===== src/rtl/fifo_rd_packer_pkg.sv =====
// Shared definitions for the FIFO read-side byte packer: byte width,
// packer state encoding and a lane-mask helper.
package fifo_rd_packer_pkg;

  localparam int BYTE_W = 8;

  typedef enum logic [1:0] {
    FILL  = 2'd0,
    DRAIN = 2'd1,
    EMIT  = 2'd2
  } pk_state_e;

  // Byte lane `lane` carries data when fewer than `cnt` lanes precede it.
  function automatic logic lane_on(input int cnt, input int lane);
    return (lane < cnt);
  endfunction

endpackage


===== src/rtl/fifo_rd_packer_if.sv =====
// FIFO read-side and packed-word output handshake bundle; the packer is the
// master, the FIFO plus downstream consumer form the slave side.
interface fifo_rd_packer_if #(
  parameter int BYTES = 4
);
  import fifo_rd_packer_pkg::*;

  logic                      fifo_empty;
  logic [BYTE_W-1:0]         fifo_data;
  logic                      fifo_rd_en;
  logic                      out_valid;
  logic                      out_ready;
  logic [BYTE_W*BYTES-1:0]   out_data;
  logic [BYTES-1:0]          out_keep;

  modport master (
    input  fifo_empty, fifo_data, out_ready,
    output fifo_rd_en, out_valid, out_data, out_keep
  );

  modport slave (
    output fifo_empty, fifo_data, out_ready,
    input  fifo_rd_en, out_valid, out_data, out_keep
  );

endinterface


===== src/rtl/fifo_rd_packer.sv =====
// Packs bytes read from an async FIFO into little-endian BYTES-wide words,
// with a flush path that emits a partially filled word.
module fifo_rd_packer
  import fifo_rd_packer_pkg::*;
#(
  parameter int BYTES = 4,
  parameter int CW    = 16
) (
  input  logic             rclk,
  input  logic             rst,
  fifo_rd_packer_if.master bus,
  input  logic             flush,
  output logic             flush_done,
  output logic [CW-1:0]    word_cnt
);

  localparam int LW    = $clog2(BYTES);
  localparam int CNT_W = LW + 1;
  localparam int DW    = BYTE_W * BYTES;
  localparam logic [CNT_W-1:0] FULL_CNT = CNT_W'(BYTES);

  pk_state_e          state_r;
  logic [DW-1:0]      acc_r;
  logic [CNT_W-1:0]   acc_cnt_r;
  logic               pend_r;
  logic               out_valid_r;
  logic [DW-1:0]      out_data_r;
  logic [BYTES-1:0]   out_keep_r;
  logic               flush_done_r;
  logic [CW-1:0]      word_cnt_r;

  logic               xfer_s;
  logic               out_free_s;
  logic [CNT_W-1:0]   fill_cnt_s;
  logic [LW-1:0]      lane_s;
  logic               rd_en_s;
  logic [DW-1:0]      acc_nxt_s;
  logic [BYTES-1:0]   part_keep_s;
  logic               full_mv_s;
  logic               emit_mv_s;
  logic               load_s;
  logic [BYTES-1:0]   load_keep_s;

  // fill_cnt_s counts the byte still in flight, so a word completes on the
  // same edge its last byte arrives.
  assign xfer_s      = out_valid_r & bus.out_ready;
  assign out_free_s  = ~out_valid_r | bus.out_ready;
  assign fill_cnt_s  = acc_cnt_r + CNT_W'(pend_r);
  assign lane_s      = acc_cnt_r[LW-1:0];
  assign rd_en_s     = rst & (state_r == FILL) & ~bus.fifo_empty &
                       ((fill_cnt_s < FULL_CNT) | out_free_s);
  assign full_mv_s   = (fill_cnt_s == FULL_CNT) & out_free_s;
  assign emit_mv_s   = (state_r == EMIT) & out_free_s;
  assign load_s      = full_mv_s | emit_mv_s;
  assign load_keep_s = full_mv_s ? {BYTES{1'b1}} : part_keep_s;

  // Accumulator contents including the byte arriving this cycle.
  always_comb begin
    acc_nxt_s = acc_r;
    if (pend_r) begin
      acc_nxt_s[lane_s*BYTE_W +: BYTE_W] = bus.fifo_data;
    end else begin
      acc_nxt_s = acc_r;
    end
  end

  // Keep mask for a partial word: the low acc_cnt lanes.
  always_comb begin
    part_keep_s = {BYTES{1'b0}};
    for (int i = 0; i < BYTES; i++) begin
      part_keep_s[i] = lane_on(32'(acc_cnt_r), i);
    end
  end

  // Accumulator, one-entry output register and transfer counter.
  always_ff @(posedge rclk or negedge rst) begin
    if (!rst) begin
      pend_r      <= 1'b0;
      acc_r       <= DW'(0);
      acc_cnt_r   <= CNT_W'(0);
      out_valid_r <= 1'b0;
      out_data_r  <= DW'(0);
      out_keep_r  <= BYTES'(0);
      word_cnt_r  <= CW'(0);
    end else begin
      pend_r <= rd_en_s;
      if (load_s) begin
        acc_r       <= DW'(0);
        acc_cnt_r   <= CNT_W'(0);
        out_valid_r <= 1'b1;
        out_data_r  <= acc_nxt_s;
        out_keep_r  <= load_keep_s;
      end else begin
        acc_r     <= acc_nxt_s;
        acc_cnt_r <= fill_cnt_s;
        if (xfer_s) begin
          out_valid_r <= 1'b0;
        end
      end
      if (xfer_s) begin
        word_cnt_r <= word_cnt_r + CW'(1);
      end
    end
  end

  // Flush sequencing: stop reading, let the in-flight byte land, then push
  // out whatever partial word remains.
  always_ff @(posedge rclk or negedge rst) begin
    if (!rst) begin
      state_r      <= FILL;
      flush_done_r <= 1'b0;
    end else begin
      case (state_r)
        FILL: begin
          flush_done_r <= 1'b0;
          state_r      <= flush ? DRAIN : FILL;
        end
        DRAIN: begin
          if (pend_r || (acc_cnt_r == FULL_CNT)) begin
            flush_done_r <= 1'b0;
            state_r      <= DRAIN;
          end else if (acc_cnt_r == CNT_W'(0)) begin
            flush_done_r <= 1'b1;
            state_r      <= FILL;
          end else begin
            flush_done_r <= 1'b0;
            state_r      <= EMIT;
          end
        end
        EMIT: begin
          flush_done_r <= out_free_s;
          state_r      <= out_free_s ? FILL : EMIT;
        end
        default: begin
          flush_done_r <= 1'b0;
          state_r      <= FILL;
        end
      endcase
    end
  end

  assign bus.fifo_rd_en = rd_en_s;
  assign bus.out_valid  = out_valid_r;
  assign bus.out_data   = out_data_r;
  assign bus.out_keep   = out_keep_r;
  assign flush_done     = flush_done_r;
  assign word_cnt       = word_cnt_r;

endmodule


===== src/flat_wrapper.sv =====
// flat-port wrapper written by rule: the top's interface ports become plain ports
module fifo_rd_packer_flat import fifo_rd_packer_pkg::*;
#(
  parameter int BYTES = 4,
  parameter int CW    = 16
)
  (rclk, rst, flush, flush_done, word_cnt, bus_fifo_empty, bus_fifo_data, bus_out_ready, bus_fifo_rd_en, bus_out_valid, bus_out_data, bus_out_keep);
  fifo_rd_packer_if #(.BYTES(BYTES)) bus_i ();
  input  logic rclk;
  input  logic rst;
  input  logic flush;
  output logic flush_done;
  output logic [CW-1:0] word_cnt;
  input wire logic [$bits(bus_i.fifo_empty)-1:0] bus_fifo_empty;
  input wire logic [$bits(bus_i.fifo_data)-1:0] bus_fifo_data;
  input wire logic [$bits(bus_i.out_ready)-1:0] bus_out_ready;
  output wire logic [$bits(bus_i.fifo_rd_en)-1:0] bus_fifo_rd_en;
  output wire logic [$bits(bus_i.out_valid)-1:0] bus_out_valid;
  output wire logic [$bits(bus_i.out_data)-1:0] bus_out_data;
  output wire logic [$bits(bus_i.out_keep)-1:0] bus_out_keep;
  assign bus_i.fifo_empty = bus_fifo_empty;
  assign bus_i.fifo_data = bus_fifo_data;
  assign bus_i.out_ready = bus_out_ready;
  assign bus_fifo_rd_en = bus_i.fifo_rd_en;
  assign bus_out_valid = bus_i.out_valid;
  assign bus_out_data = bus_i.out_data;
  assign bus_out_keep = bus_i.out_keep;
  fifo_rd_packer #(.BYTES(BYTES), .CW(CW)) u_core (.rclk(rclk), .rst(rst), .bus(bus_i), .flush(flush), .flush_done(flush_done), .word_cnt(word_cnt));
endmodule

===== config.mk =====
export PLATFORM = asap7
export DESIGN_NAME = fifo_rd_packer_flat
export DESIGN_NICKNAME = d
export VERILOG_FILES = /design/src/rtl/fifo_rd_packer_pkg.sv /design/src/rtl/fifo_rd_packer_if.sv /design/src/rtl/fifo_rd_packer.sv /design/src/flat_wrapper.sv
export SDC_FILE = /design/constraint.sdc
export NUM_CORES = 1
export LEC_CHECK = 0
export BUFFER_PORTS_ARGS = -buffer_cell BUFx2_ASAP7_75t_R
export CAP_MARGIN = 20
export CORE_MARGIN = 1.5
export CORE_UTILIZATION = 30
export CORNER = BC
export CTS_BUF_LIST = BUFx8_ASAP7_75t_R
export CTS_CLUSTER_SIZE = 24
export DETAILED_ROUTE_END_ITERATION = 10
export HOLD_SLACK_MARGIN = 3.0
export PLACE_DENSITY_LB_ADDON = 0.12
export SLEW_MARGIN = 0
export SYNTH_ARGS = -nofsm -noshare
export SYNTH_HDL_FRONTEND = slang
export SYNTH_SLANG_ARGS = --single-unit

===== constraint.sdc =====
# times in ps, capacitances in fF
create_clock -name rclk -period 210 [get_ports rclk]
set_input_delay 10.5 -clock rclk [delete_from_list [all_inputs] [get_ports rclk]]
set_output_delay 10.5 -clock rclk [all_outputs]
set_load 5 [all_outputs]

==> Word level (Yosys, flattened, before mapping) <==
Cells that the tools add are included.
{ "op_classes": {"add_sub_neg": 3, "n_lt_le_gt_ge": 5, "n_eq_ne": 4, "n_shift": 2, "mux": 15, "n_bitwise": 11, "n_reduce_logical": 4} }
{ "ops": {"columns": ["cell", "count"], "rows": [
  ["two-way mux 32 bit", 2],
  ["negation 5 -> 34 bit", 1],
  ["variable shift 8 x 34 -> 32 bit (first input constant)", 1],
  ["indexed part select 8 x 34 -> 32 bit", 1],
  ["bitwise mux 32 bit", 1],
  ["adder 16 x 1 -> 16 bit (second input constant)", 1],
  ["AND 1 bit", 6],
  ["== test 3 bit (second input constant)", 2],
  ["less-than comparator 1 x 3 -> 1 bit (first input constant)", 2],
  ["less-than comparator 2 x 3 -> 1 bit (first input constant)", 2],
  ["two-way mux 2 bit", 3],
  ["one-hot mux 2 bit (3 select lines)", 1],
  ["two-way mux 1 bit", 5],
  ["two-way mux 4 bit", 1],
  ["adder 3 x 1 -> 3 bit", 1],
  ["logical NOT 3 bit", 1],
  ["less-than comparator 3 bit (second input constant)", 1],
  ["two-way mux 3 bit", 1],
  ["OR 1 bit", 3],
  ["== test 2 x 1 -> 1 bit (second input constant)", 1],
  ["== test 2 bit (second input constant)", 1],
  ["logical NOT 2 bit", 1],
  ["NOT 1 bit", 2],
  ["one-hot mux 1 bit (2 select lines)", 1],
  ["other kinds (2)", 2]
]} }
{ "totals": {"ff_bits": 92, "in_bits": 13, "output_inout_bits": 55, "word_cells": 53} }

==> Logic depth before layout (Yosys ltp) <==
Gate-level depths: netlist of the first run.
{ "depth": {"ltp_word": 5, "mapped_depth": 8, "mapped_depth_nobuf": 4} }

==> Least setup slack after synthesis of the first run <==
OpenSTA, ideal clock, no wires.
{ "synth_path": {"kind": "flip-flop to flip-flop", "start": "register u_core.pend_r", "end": "register u_core.acc_r[24]", "setup_time_ps": 14.8, "t_arrival_ps": 184.4, "t_required_ps": 195.2, "setup_slack_ps": 10.8, "stages_incl_launch_ff": 9, "n_path_buf": 4, "synth_period_minus_slack_ps": 199.2, "path_cell_list": "DFFASRHQNx1 BUFx6f OA21x2 AO32x1 BUFx6f NOR2x2 BUFx12f BUFx6f OA211x2"} }
{ "synth_via": {"elab_chain_cells": 5, "elab_cells_between_ends": 6, "cone_classes": "1 x add/sub; 1 x eq/ne; 2 x mux; 2 x bitwise"} }
{ "synth_lines": {"columns": ["item", "line_no", "source"], "rows": [
  ["start, declared", "fifo_rd_packer.sv:25", "logic pend_r;"],
  ["start signal, assigned", "fifo_rd_packer.sv:86", "pend_r <= rd_en_s;"],
  ["adder 3 x 1 -> 3 bit", "fifo_rd_packer.sv:48", "assign fill_cnt_s = acc_cnt_r + CNT_W'(pend_r);"],
  ["== test 3 bit", "fifo_rd_packer.sv:52", "assign full_mv_s = (fill_cnt_s == FULL_CNT) & out_free_s;"],
  ["AND 1 bit", "fifo_rd_packer.sv:52", null],
  ["OR 1 bit", "fifo_rd_packer.sv:54", "assign load_s = full_mv_s | emit_mv_s;"],
  ["two-way mux 32 bit (*)", "fifo_rd_packer.sv:87", "if (load_s) begin"],
  ["end signal, assigned", "fifo_rd_packer.sv:94", "acc_r <= acc_nxt_s;"],
  ["end, declared", "fifo_rd_packer.sv:23", "logic [DW-1:0] acc_r;"]
]} }
Mark *: on every way between the ends. The rest lies on a longest branch, timed or not.
A chain may end at the register's enable or synchronous reset.

==> Worst setup path after layout of the first run <==
{ "layout_path": {"start": "register u_core.acc_cnt_r[1]", "end": "output port bus_fifo_rd_en"} }
{ "layout_via": {"elab_chain_cells": 4} }
{ "layout_lines": {"columns": ["item", "line_no", "source"], "rows": [
  ["start, declared", "fifo_rd_packer.sv:24", "logic [CNT_W-1:0] acc_cnt_r;"],
  ["start signal, assigned", "fifo_rd_packer.sv:95", "acc_cnt_r <= fill_cnt_s;"],
  ["adder 3 x 1 -> 3 bit", "fifo_rd_packer.sv:48", null],
  ["less-than comparator 3 bit", "fifo_rd_packer.sv:51", "((fill_cnt_s < FULL_CNT) | out_free_s);"],
  ["OR 1 bit", "fifo_rd_packer.sv:51", null],
  ["AND 1 bit", "fifo_rd_packer.sv:50", "assign rd_en_s = rst & (state_r == FILL) & ~bus.fifo_empty &"],
  ["end, declared", "flat_wrapper.sv:17", "output wire logic [$bits(bus_i.fifo_rd_en)-1:0] bus_fifo_rd_en;"]
]} }
No other way between the ends.

==> results.json, run 1 <==
{
  "status": "finished, final reports clean",
  "crit_path_start_kind": "register",
  "cts-buffers-inserted": 9,
  "m3WireLength_um": 667,
  "clockBufferDepth": 2,
  "rr_startpoint": "u_core.acc_cnt_r[1]",
  "syn_inst": 393,
  "root_buffer": "BUFx8",
  "grt_pass1_wl_um": 2175,
  "die_area_sq_um": 307.6,
  "clk_latency_ps": 41,
  "fp.dieW_um": 17.54,
  "routed-via-count": 4414,
  "slew_headroom": 0.6869,
  "num_antenna_cells": 0,
  "crit_required_ps": 200,
  "hp-class": "input port to register",
  "crit_type": "register to output pin",
  "place_ws_ps": 12.14,
  "cts.clk_slew.worst_paths_ps": 14,
  "die_h_um": 17.54,
  "crit_path_end_kind": "output pin",
  "via_per_inst": 6.463,
  "cp_max_fo": 2,
  "post_drt_wl_per_cell_um": 2.073,
  "dr.pass1.iters": 2,
  "numPortBuffers": 67,
  "syn_area_sq_um": 63.41,
  "async_flop_share": 1.000,
  "reg2reg_slack_ps": 8,
  "hold_violations": 0,
  "ys.flop_type": "DFFASRHQNx1",
  "period_minus_slack_ps": 205.3,
  "slew_violations": 0,
  "core-area_sq_um": 207.9,
  "wl_m4_um": 78,
  "setup_viol": 0,
  "grt_overflow": 0,
  "gp_congestion": 0.5127,
  "path_cells": "NOR3x2 -> XNOR2x2 -> NAND2x1 -> AND5x1 -> BUFx3",
  "dp_hpwl_um": 912.9,
  "synth_seq_cells": 92,
  "layout.nets": 585,
  "antenna_left": 0,
  "p_per_area_mw_per_mm2": 37890,
  "grt_max_degree": 43,
  "placed_cell_area_sq_um": 74.42,
  "drt_iter0_drc": 80,
  "rsz0062_at_grt": "yes",
  "layout-drive-gt1-share": 0.3761,
  "rr_worst_depth": 6,
  "cpPeakStageDelay_ps": 52,
  "crit_path_top_delay_cell": "DFFASRHQNx1",
  "worst_slack_ps": 4.732,
  "tightest_slew_ps": 100.2,
  "ys_seq_area_frac": 0.5500,
  "irDropWorstVdd_mv": 6.910,
  "drc_errors": 0,
  "grt.total_usage": 0.05625,
  "syn_to_final_growth_pct": 23.57,
  "ios": 68,
  "start_util": 0.3050,
  "fp-row-count": 53,
  "cts_tree": "done",
  "wl_m2_um": 629,
  "whs_path_depth": 4,
  "finalWirelength_um": 1416,
  "whs_endpoint": "u_core.word_cnt[0]",
  "fin_area_sq_um": 78.35,
  "clock_skew_ps": 2.457,
  "min_from": "bus_out_ready",
  "cp_data_arrival_time_ps": 195,
  "htreeDepth": 3,
  "avgSynthCellArea_sq_um": 0.1613,
  "yosysWarnings": 1,
  "startpoint": "u_core.acc_cnt_r[1]",
  "clock-sinks": 92,
  "finalCritPeriodShare": 0.9775,
  "leakage_nw": 36.96,
  "first_global_vias": 3968,
  "r2r-end": "u_core.bus.out_data[23]",
  "ys_types": 31,
  "fmax_ghz": 4.872,
  "maxCapViolations": 0
}
[worst max-delay path, delay by kind of cell (launching register included)]
family | cells | cell delay [ps]
buffers and inverters | 1 | 19
xor gates and xnor gates | 1 | 29
DFF | 1 | 52
and+or+nand+nor | 3 | 52
[logic make-up after synthesis]
| kind of cell | after synthesis | synth area share |
|---|---|---|
| compound gates | 113 | 0.1982 |
| xor+xnor | 15 | 0.03840 |
| buf+inv | 89 | 0.08830 |
| flops | 92 | 0.5500 |
| other cells | 1 | 0.0006898 |
| simple gates | 83 | 0.1244 |
[synth_stat cells (all sizes together), types with 2 or more instances]
library cell / instances / area share
OR4: 5 / 0.0080
AND3: 5 / 0.0087
NAND2: 38 / 0.052
INV: 61 / 0.042
AOI21: 2 / 0.0037
BUF: 28 / 0.046
XNOR2: 14 / 0.036
AO32: 33 / 0.061
NOR2: 4 / 0.0064
OR5: 5 / 0.0092
DFFASRHQN: 92 / 0.55
OA21: 34 / 0.055
OR3: 11 / 0.015
OAI21: 3 / 0.0055
AND2: 7 / 0.0097
OA211: 33 / 0.061
OR2: 6 / 0.0083
AO21: 6 / 0.0083
[routing by layer]
| layer | global-route usage | up-vias | part of all wire |
|---|---|---|---|
| M3 | 0.1073 | 172 | 0.47 |
| M6 | 0 | 0 | 0 |
| M1 | - | 1614 | - |
| M4 | 0.01611 | 46 | 0.055 |
| M7 | 0 | - | 0 |
| M2 | 0.1356 | 2582 | 0.44 |
| M5 | 0.01688 | 0 | 0.028 |
[where the power goes]
part	internal [W]	leakage, nW	switching, W	total [W]
combinational	0.000649	24.8	0.000769	0.00142
clock	0.000266	2.01	0.000235	0.000501
sequential	0.000916	10.1	0.000134	0.00105
[how the worst max path moves through the flow]
stage                                  end  slack (ps)
floorplan                 u_core.acc_r[24]          11
global placement    u_core.bus.out_data[1]          15
detailed placement  u_core.bus.out_data[1]          12
CTS                         bus_fifo_rd_en         0.1
global route                bus_fifo_rd_en          -3
finish                      bus_fifo_rd_en           5
[layout make-up]
type | instances | area [sq um]
fill | 1049 | 129.5
clock inverter | 4 | 0.2770
tap | 106 | 3.091
inverter | 61 | 2.668
timing repair buffer | 105 | 8.398
tie | 92 | 4.024
sequential | 92 | 34.88
clock buffer | 12 | 2.100
multi-input combinational | 211 | 22.92
[sequential cells by signal (all words and copies together), names as in the netlist]
signal,cells
u_core.acc_cnt_r,3
u_core.acc_r,32
u_core.bus.out_data,32
u_core.bus.out_keep,4
u_core.bus.out_valid,1
u_core.flush_done,1
u_core.pend_r,1
u_core.state_r,2
u_core.word_cnt,16
[placed cells by master (no fill, tap or decap)]
cell / synthesis / routed
OR2x2: 6 / 5
AO21x1: 6 / 6
NAND2x1: 38 / 38
OA211x2: 33 / 33
INVx2: 0 / 1
BUFx3: 1 / 16
AND2x2: 7 / 7
XOR2x2: 1 / 1
XNOR2x1: 2 / 2
NOR2x1: 3 / 3
NOR3x2: 1 / 1
XNOR2x2: 12 / 12
AND3x1: 4 / 4
AND3x4: 1 / 1
INVx3: 0 / 1
OR5x1: 5 / 5
BUFx6f: 3 / 7
AO221x1: 1 / 1
DFFASRHQNx1: 92 / 92
AO32x1: 33 / 33
AND5x1: 1 / 1
AOI21x1: 2 / 2
INVx5: 0 / 1
OA22x2: 1 / 1
OAI21x1: 3 / 3
TIEHIx1: 1 / 92
BUFx2: 19 / 82
BUFx8: 0 / 12
OR4x1: 5 / 5
OA21x2: 34 / 34
OR2x4: 0 / 1
OR3x1: 11 / 11
INVx1: 61 / 62
NOR2x2: 1 / 1
[what timing repair did]
action                                 in CTS  in global routing
hold buffers                               16                  0
setup endpoints to repair                   1                  6
cloned                                      0                  0
pin swaps                                   0                  2
resized for setup                           1                  1
setup buffers                               4                  0
endpoints found under the hold margin      44                  0
[through the flow]
stage | TNS [ps] | total power, W | utilization | cells | hold slack (ps)
finish | 0 | 0.002969 | 0.3769 | 683 | 10.76
global route | -3.301 | 0.003083 | 0.3769 | 683 | 9.828
CTS | 0 | 0.002999 | 0.3768 | 683 | 8.021
detailed placement | 0 | 0.002473 | 0.3580 | 647 | 15.09
global placement | 0 | 0.002470 | 0.3580 | 647 | 15.36
floorplan | 0 | 0.002227 | - | 484 | -6.404
Note: power is estimated with default switching activity, not from simulation.
==> run 2: changes to the inputs <==
--- a/config.mk
+++ b/config.mk
@@ -5,6 +5,7 @@
 export SDC_FILE = /design/constraint.sdc
 export NUM_CORES = 1
 export LEC_CHECK = 0
+export ABC_AREA = 1
 export BUFFER_PORTS_ARGS = -buffer_cell BUFx2_ASAP7_75t_R
 export CAP_MARGIN = 20
 export CORE_MARGIN = 1.5
==> results.json, run 2 <==
{
  "worst_slack_ps": -2.639,
  "p_per_area_mw_per_mm2": 43710,
  "critical_path_buf_inv_count": 3,
  "layout.nets": 661,
  "cts.clk_slew.worst_paths_ps": 14,
  "synth_xor_area_frac": 0.03577,
  "synth_comb_area_leader": "simple AND/OR/NAND/NOR gates",
  "grt_pass1_wl_um": 2173,
  "fmax_ghz": 4.703,
  "rsz0062_at_grt": "yes",
  "finalCritPeriodShare": 1.013,
  "drc_errors": 0,
  "tns_ps": -25.91,
  "layout-drive-gt1-share": 0.3083,
  "place_ws_ps": 4.008,
  "crit_path_end_kind": "register",
  "ys.flop_type": "DFFASRHQNx1",
  "dp_hpwl_um": 962.8,
  "critPathTopFamily": "buffers and inverters",
  "grt_util_m4": 0.01650,
  "grt_max_degree": 93,
  "ff_latch_area_sq_um": 34.88,
  "slew_headroom": 0.5673,
  "die_area_sq_um": 324.6,
  "finalWirelength_um": 1342,
  "fp-row-count": 55,
  "tightest_slew_ps": 138.5,
  "avgSynthCellArea_sq_um": 0.1527,
  "ys_seq_area_frac": 0.5154,
  "numPortBuffers": 67,
  "startpoint": "u_core.pend_r",
  "num_antenna_cells": 0,
  "core-area_sq_um": 222.1,
  "maxCapViolations": 0,
  "cp_max_fo": 11,
  "cts-buffers-inserted": 9,
  "post_drt_wl_per_cell_um": 1.761,
  "period_minus_slack_ps": 212.6,
  "cts_tree": "done",
  "dr.pass1.iters": 2,
  "crit_type": "register to register",
  "ios": 68,
  "fill_cells": 1128,
  "synth.most_common_cell": "DFFASRHQNx1",
  "cp_common_cell": "BUFx3",
  "utilization": 0.3854,
  "htreeDepth": 3,
  "drt_iter0_drc": 53,
  "irDropWorstVdd_mv": 11.48,
  "hp-class": "input port to async pin",
  "r2r-end": "u_core.bus.out_data[8]",
  "multi_input_area_sq_um": 27.77,
  "hold_violations": 0,
  "start_util": 0.3046,
  "yosysTopAreaCellShare": 0.5154,
  "grt_util_m3": 0.09702,
  "slew_violations": 0,
  "routed-via-count": 4348,
  "clockBufferDepth": 2,
  "yosysWarnings": 1,
  "crit_path_top_delay_cell": "DFFASRHQNx1",
  "root_buffer": "BUFx8",
  "syn_inst": 443,
  "gp_congestion": 0.5387,
  "cpPeakStageDelay_ps": 54,
  "yosys.area_share.simple": 0.2344,
  "clock_skew_ps": 2.590,
  "die_h_um": 18.02,
  "crit_path_start_kind": "register",
  "crit_required_ps": 238,
  "synth_compound_area_frac": 0.1360,
  "wl_m4_um": 78,
  "synth_seq_cells": 92,
  "reg2reg_slack_ps": -3,
  "synthAdderAreaFrac": 0,
  "via_per_inst": 5.706,
  "rr_startpoint": "u_core.pend_r",
  "m2_usage": 0.1293,
  "antenna_left": 0,
  "async_flop_share": 1.000,
  "grt_busiest_layer": "M2",
  "first_global_vias": 4113,
  "worst-path-stages": 9,
  "clk_latency_ps": 42,
  "fin_area_sq_um": 85.60,
  "leakage_nw": 41.27,
  "setup_viol": 21,
  "rr_worst_depth": 9,
  "grt.total_usage": 0.05263,
  "ys_top_cells_by_count": "DFFASRHQNx1, NOR2x1, INVx1",
  "crit_end": "u_core.bus.out_data[8]",
  "m3WireLength_um": 620,
  "syn_to_final_growth_pct": 26.50,
  "grt_overflow": 0,
  "path_cells": "BUFx3 -> XOR2x2 -> NOR2x1 -> NAND2x1 -> OAI21x1 -> BUFx3 -> BUFx12f -> NOR2x2 -> AOI21x1",
  "syn_area_sq_um": 67.67,
  "placed_cell_area_sq_um": 80.79,
  "yosys.area.top_type": "DFFASRHQNx1",
  "ys_types": 25,
  "status": "complete, but fails checks",
  "violations": "negative setup slack",
  "synth.area.top_cells": "DFFASRHQNx1, NOR2x1, AOI21x1",
  "wl_m2_um": 608,
  "cp_data_arrival_time_ps": 241,
  "fp.dieW_um": 18.02,
  "clock-sinks": 92,
  "layout_common_cells": "DFFASRHQNx1, TIEHIx1, BUFx2"
}
[run 2: changes by cell type after synthesis, sizes merged, moves of 24 or more]
cell   change
AO32      -32
AO21      +27
OA21      -24
OA211     -33
AOI21     +25
NOR2      +92
[run 2: cells by family after synthesis]
kind of cell,count (synthesis)
XOR/XNOR,15
buffers and inverters,87
AND/OR/NAND/NOR,160
other,1
AO/OA/AOI/OAI,88
flip-flops,92
[run 2: worst register-to-register path: stages (launching register included)]
cell	delay (ps)
DFFASRHQNx1	54
BUFx3	22
XOR2x2	21
NOR2x1	9
NAND2x1	10
OAI21x1	19
BUFx3	24
BUFx12f	19
NOR2x2	11
AOI21x1	9
[run 2: area by class of cell]
cell class | instances | area share
Sequential cell | 92 | 0.4074
Clock inverter | 6 | 0.004599
Tie cell | 92 | 0.04701
Tap cell | 110 | 0.03747
Clock buffer | 9 | 0.01840
Multi-Input combinational cell | 263 | 0.3245
Timing Repair Buffer | 121 | 0.1252
Inverter | 69 | 0.03543
[run 2: worst min path at each step]
stage	from	to	slack (ps)
CTS	bus_fifo_data[3]	u_core.bus.out_data[11]	3
global route	bus_fifo_data[3]	u_core.bus.out_data[11]	5
floorplan	rst	u_core.acc_cnt_r[0]	-6
detailed placement	flush	u_core.state_r[0]	27
finish	rst	u_core.word_cnt[4]	2
global placement	flush	u_core.state_r[0]	27
[run 2: metrics by stage]
| stage | instances | power, W | hold WS, ps |
|---|---|---|---|
| floorplan | 534 | 0.002816 | -6.404 |
| global placement | 722 | 0.003191 | 26.75 |
| detailed placement | 722 | 0.003199 | 27.07 |
| CTS | 754 | 0.003713 | 3.179 |
| global route | 762 | 0.003899 | 4.777 |
| finish | 762 | 0.003742 | 1.929 |
[run 2: routing by layer]
layer,part of all wire,vias up
M3,0.46,154
M7,0,-
M4,0.058,43
M6,0,0
M1,-,1669
M2,0.45,2482
M5,0.027,0
[run 2: repair_timing]
action,CTS,global route
hold buffers,13,0
resized for setup,9,10
endpoints found under the setup margin,9,55
setup buffers,4,8
pin swaps,2,3
hold endpoints to repair,39,0
[run 2: where the power goes]
| part | total (W) | internal [W] | switching (W) |
|---|---|---|---|
| logic | 0.00216 | 0.000893 | 0.00127 |
| registers | 0.00114 | 0.00100 | 0.000140 |
| clock network | 0.000438 | 0.000206 | 0.000232 |
| total | 0.00374 | 0.00210 | 0.00164 |
==> run 3: changes to the inputs <==
--- a/config.mk
+++ b/config.mk
@@ -9,13 +9,14 @@
 export BUFFER_PORTS_ARGS = -buffer_cell BUFx2_ASAP7_75t_R
 export CAP_MARGIN = 20
 export CORE_MARGIN = 1.5
-export CORE_UTILIZATION = 30
+export CORE_UTILIZATION = 60
 export CORNER = BC
 export CTS_BUF_LIST = BUFx8_ASAP7_75t_R
 export CTS_CLUSTER_SIZE = 24
 export DETAILED_ROUTE_END_ITERATION = 10
 export HOLD_SLACK_MARGIN = 3.0
 export PLACE_DENSITY_LB_ADDON = 0.12
+export REMOVE_ABC_BUFFERS = 1
 export SLEW_MARGIN = 0
 export SYNTH_ARGS = -nofsm -noshare
 export SYNTH_HDL_FRONTEND = slang
==> results.json, run 3 (synthesized netlist as in run 2, its figures left out) <==
{
  "p_per_area_mw_per_mm2": 46040,
  "tns_ps": -45.17,
  "start_util": 0.6231,
  "grt.total_usage": 0.08397,
  "grt_pass1_wl_um": 2019,
  "place_inst": 683,
  "p_sw_frac": 0.4244,
  "cpPeakStageDelay_ps": 47,
  "syn_to_final_growth_pct": 29.93,
  "finalWirelength_um": 1276,
  "fmax_ghz": 4.676,
  "gp_congestion": 0.5134,
  "placed_cell_area_sq_um": 79.36,
  "routed-via-count": 4443,
  "irDropWorstVdd_mv": 23.04,
  "cts_tree": "done",
  "post_drt_wl_per_cell_um": 1.715,
  "ios": 68,
  "wl_m4_um": 108,
  "critical_path_buf_inv_count": 4,
  "maxCapViolations": 0,
  "numPortBuffers": 67,
  "p_int_w": 0.002330,
  "crit_path_end_kind": "register",
  "clk_latency_ps": 41,
  "slew_violations": 0,
  "crit_path_top_delay_cell": "DFFASRHQNx1",
  "layout-drive-gt1-share": 0.3293,
  "wl_m2_um": 440,
  "cts.clk_slew.worst_paths_ps": 14,
  "die_h_um": 13.62,
  "fill_cells": 501,
  "clock_skew_ps": 2.823,
  "rsz0062_at_grt": "yes",
  "clockBufferDepth": 2,
  "path_cells": "BUFx6f -> XOR2x2 -> NOR2x2 -> NAND2x2 -> OAI21x1 -> BUFx6f -> BUFx12f -> BUFx6f -> AOI21x1",
  "crit_path_start_kind": "register",
  "period_minus_slack_ps": 213.8,
  "num_antenna_cells": 0,
  "worst_slack_ps": -3.839,
  "p_sw_w": 0.001718,
  "root_buffer": "BUFx8",
  "via_per_inst": 5.972,
  "layout_common_cells": "DFFASRHQNx1, TIEHIx1, BUFx2",
  "status": "complete, but fails checks",
  "drt_iter0_drc": 121,
  "finalCritPeriodShare": 1.018,
  "layout.nets": 676,
  "tightest_slew_ps": 155.6,
  "crit_type": "register to register",
  "hold_violations": 0,
  "leakage_nw": 44.89,
  "crit_required_ps": 238,
  "clockPowerShare": 0.120,
  "dr.pass1.iters": 3,
  "clock-sinks": 92,
  "core-area_sq_um": 108.6,
  "fp-row-count": 38,
  "critPathTopFamily": "buffers and inverters",
  "drc_errors": 0,
  "pwr-share-seq": 0.283,
  "antenna_left": 0,
  "cp_data_arrival_time_ps": 242,
  "grt_max_degree": 93,
  "slew_headroom": 0.5139,
  "cp_common_cell": "BUFx6f",
  "fin_area_sq_um": 87.92,
  "cts-buffers-inserted": 9,
  "die_area_sq_um": 185.5,
  "fp.dieW_um": 13.62,
  "finalNonFillerCells": 744,
  "grt_overflow": 0,
  "cp_max_fo": 8,
  "violations": "negative setup slack",
  "hold-worst-slack_ps": 6.298,
  "hp-class": "input port to register",
  "first_global_vias": 4229,
  "setup_viol": 22,
  "p_comb_frac": 0.596,
  "dp_hpwl_um": 850.9,
  "m3WireLength_um": 684,
  "htreeDepth": 3
}
-- run 3: cell count changes in the layout (fill, tap and decap cells not counted), sizes merged --
cell  change
BUF      +17
INV       -1
-- run 3: path summary, 6_finish.rpt --
| kind | from | to | slack [ps] | cells after the start |
|---|---|---|---|---|
| max | u_core.acc_cnt_r[0] | u_core.bus.out_data[26] | -4 | 9 |
| min | flush | u_core.state_r[0] | 6 | 4 |
| max reg2reg | u_core.acc_cnt_r[0] | u_core.bus.out_data[26] | -4 | 9 |
| min reg2reg | u_core.bus.out_data[18] | u_core.bus.out_data[18] | 38 | 1 |
| max in group asynchronous | rst | u_core.bus.out_data[13] | 151 | 4 |
| min in group asynchronous | rst | u_core.word_cnt[12] | 8 | 4 |
-- run 3: area by class of cell --
class / count / area (sq um) / area share
multi-input cells: 263 / 27.89 / 0.3172
flip-flops and latches: 92 / 34.88 / 0.3967
tie cells: 92 / 4.024 / 0.04577
inverters: 69 / 3.033 / 0.03449
clock buffers: 11 / 1.925 / 0.02189
well taps: 76 / 2.216 / 0.02521
repair buffers: 136 / 13.54 / 0.1541
clock inverters: 5 / 0.4082 / 0.004643
-- run 3: stage by stage --
stage                       util  total power [W]  setup WS [ps]
after global routing      0.8096         0.004174         -8.684
after detailed placement  0.7308         0.003168         -5.617
after CTS                 0.7907         0.003898          1.095
after global placement    0.7308         0.003135        -0.7388
after floorplan                -         0.002844         -420.7
final                     0.8096         0.004048         -3.839
-- run 3: power by group through the flow --
stage	Sequential (W)	Combinational, W	Clock [W]
floorplan	0.00119	0.00165	0
global placement	0.00116	0.00197	0
detailed placement	0.00117	0.00200	0
CTS	0.00115	0.00226	0.000489
global route	0.00116	0.00251	0.000507
finish	0.00115	0.00241	0.000487
-- run 3: worst reg2reg max path, stage delays in order (launching register included) --
cell and delay [ps]:
DFFASRHQNx1 47, BUFx6f 18, XOR2x2 27, NOR2x2 10, NAND2x2 9, OAI21x1 20
BUFx6f 25, BUFx12f 23, BUFx6f 16, AOI21x1 7
-- run 3: repair_timing --
item / in CTS / in global routing
endpoints found under the hold margin: 74 / 3
hold buffers: 16 / 1
endpoints found under the setup margin: 18 / 43
gates cloned: 1 / 1
resized for setup: 14 / 19
setup buffers: 17 / 9
pin swaps: 4 / 5
-- run 3: per-layer routing --
metal / vias to the layer above / share of wire / GRT usage
M2: 2476 / 0.34 / 0.1789
M6: 0 / 0 / 0
M1: 1700 / - / -
M7: - / 0 / 0
M3: 222 / 0.54 / 0.1803
M4: 45 / 0.085 / 0.02382
M5: 0 / 0.033 / 0.02647
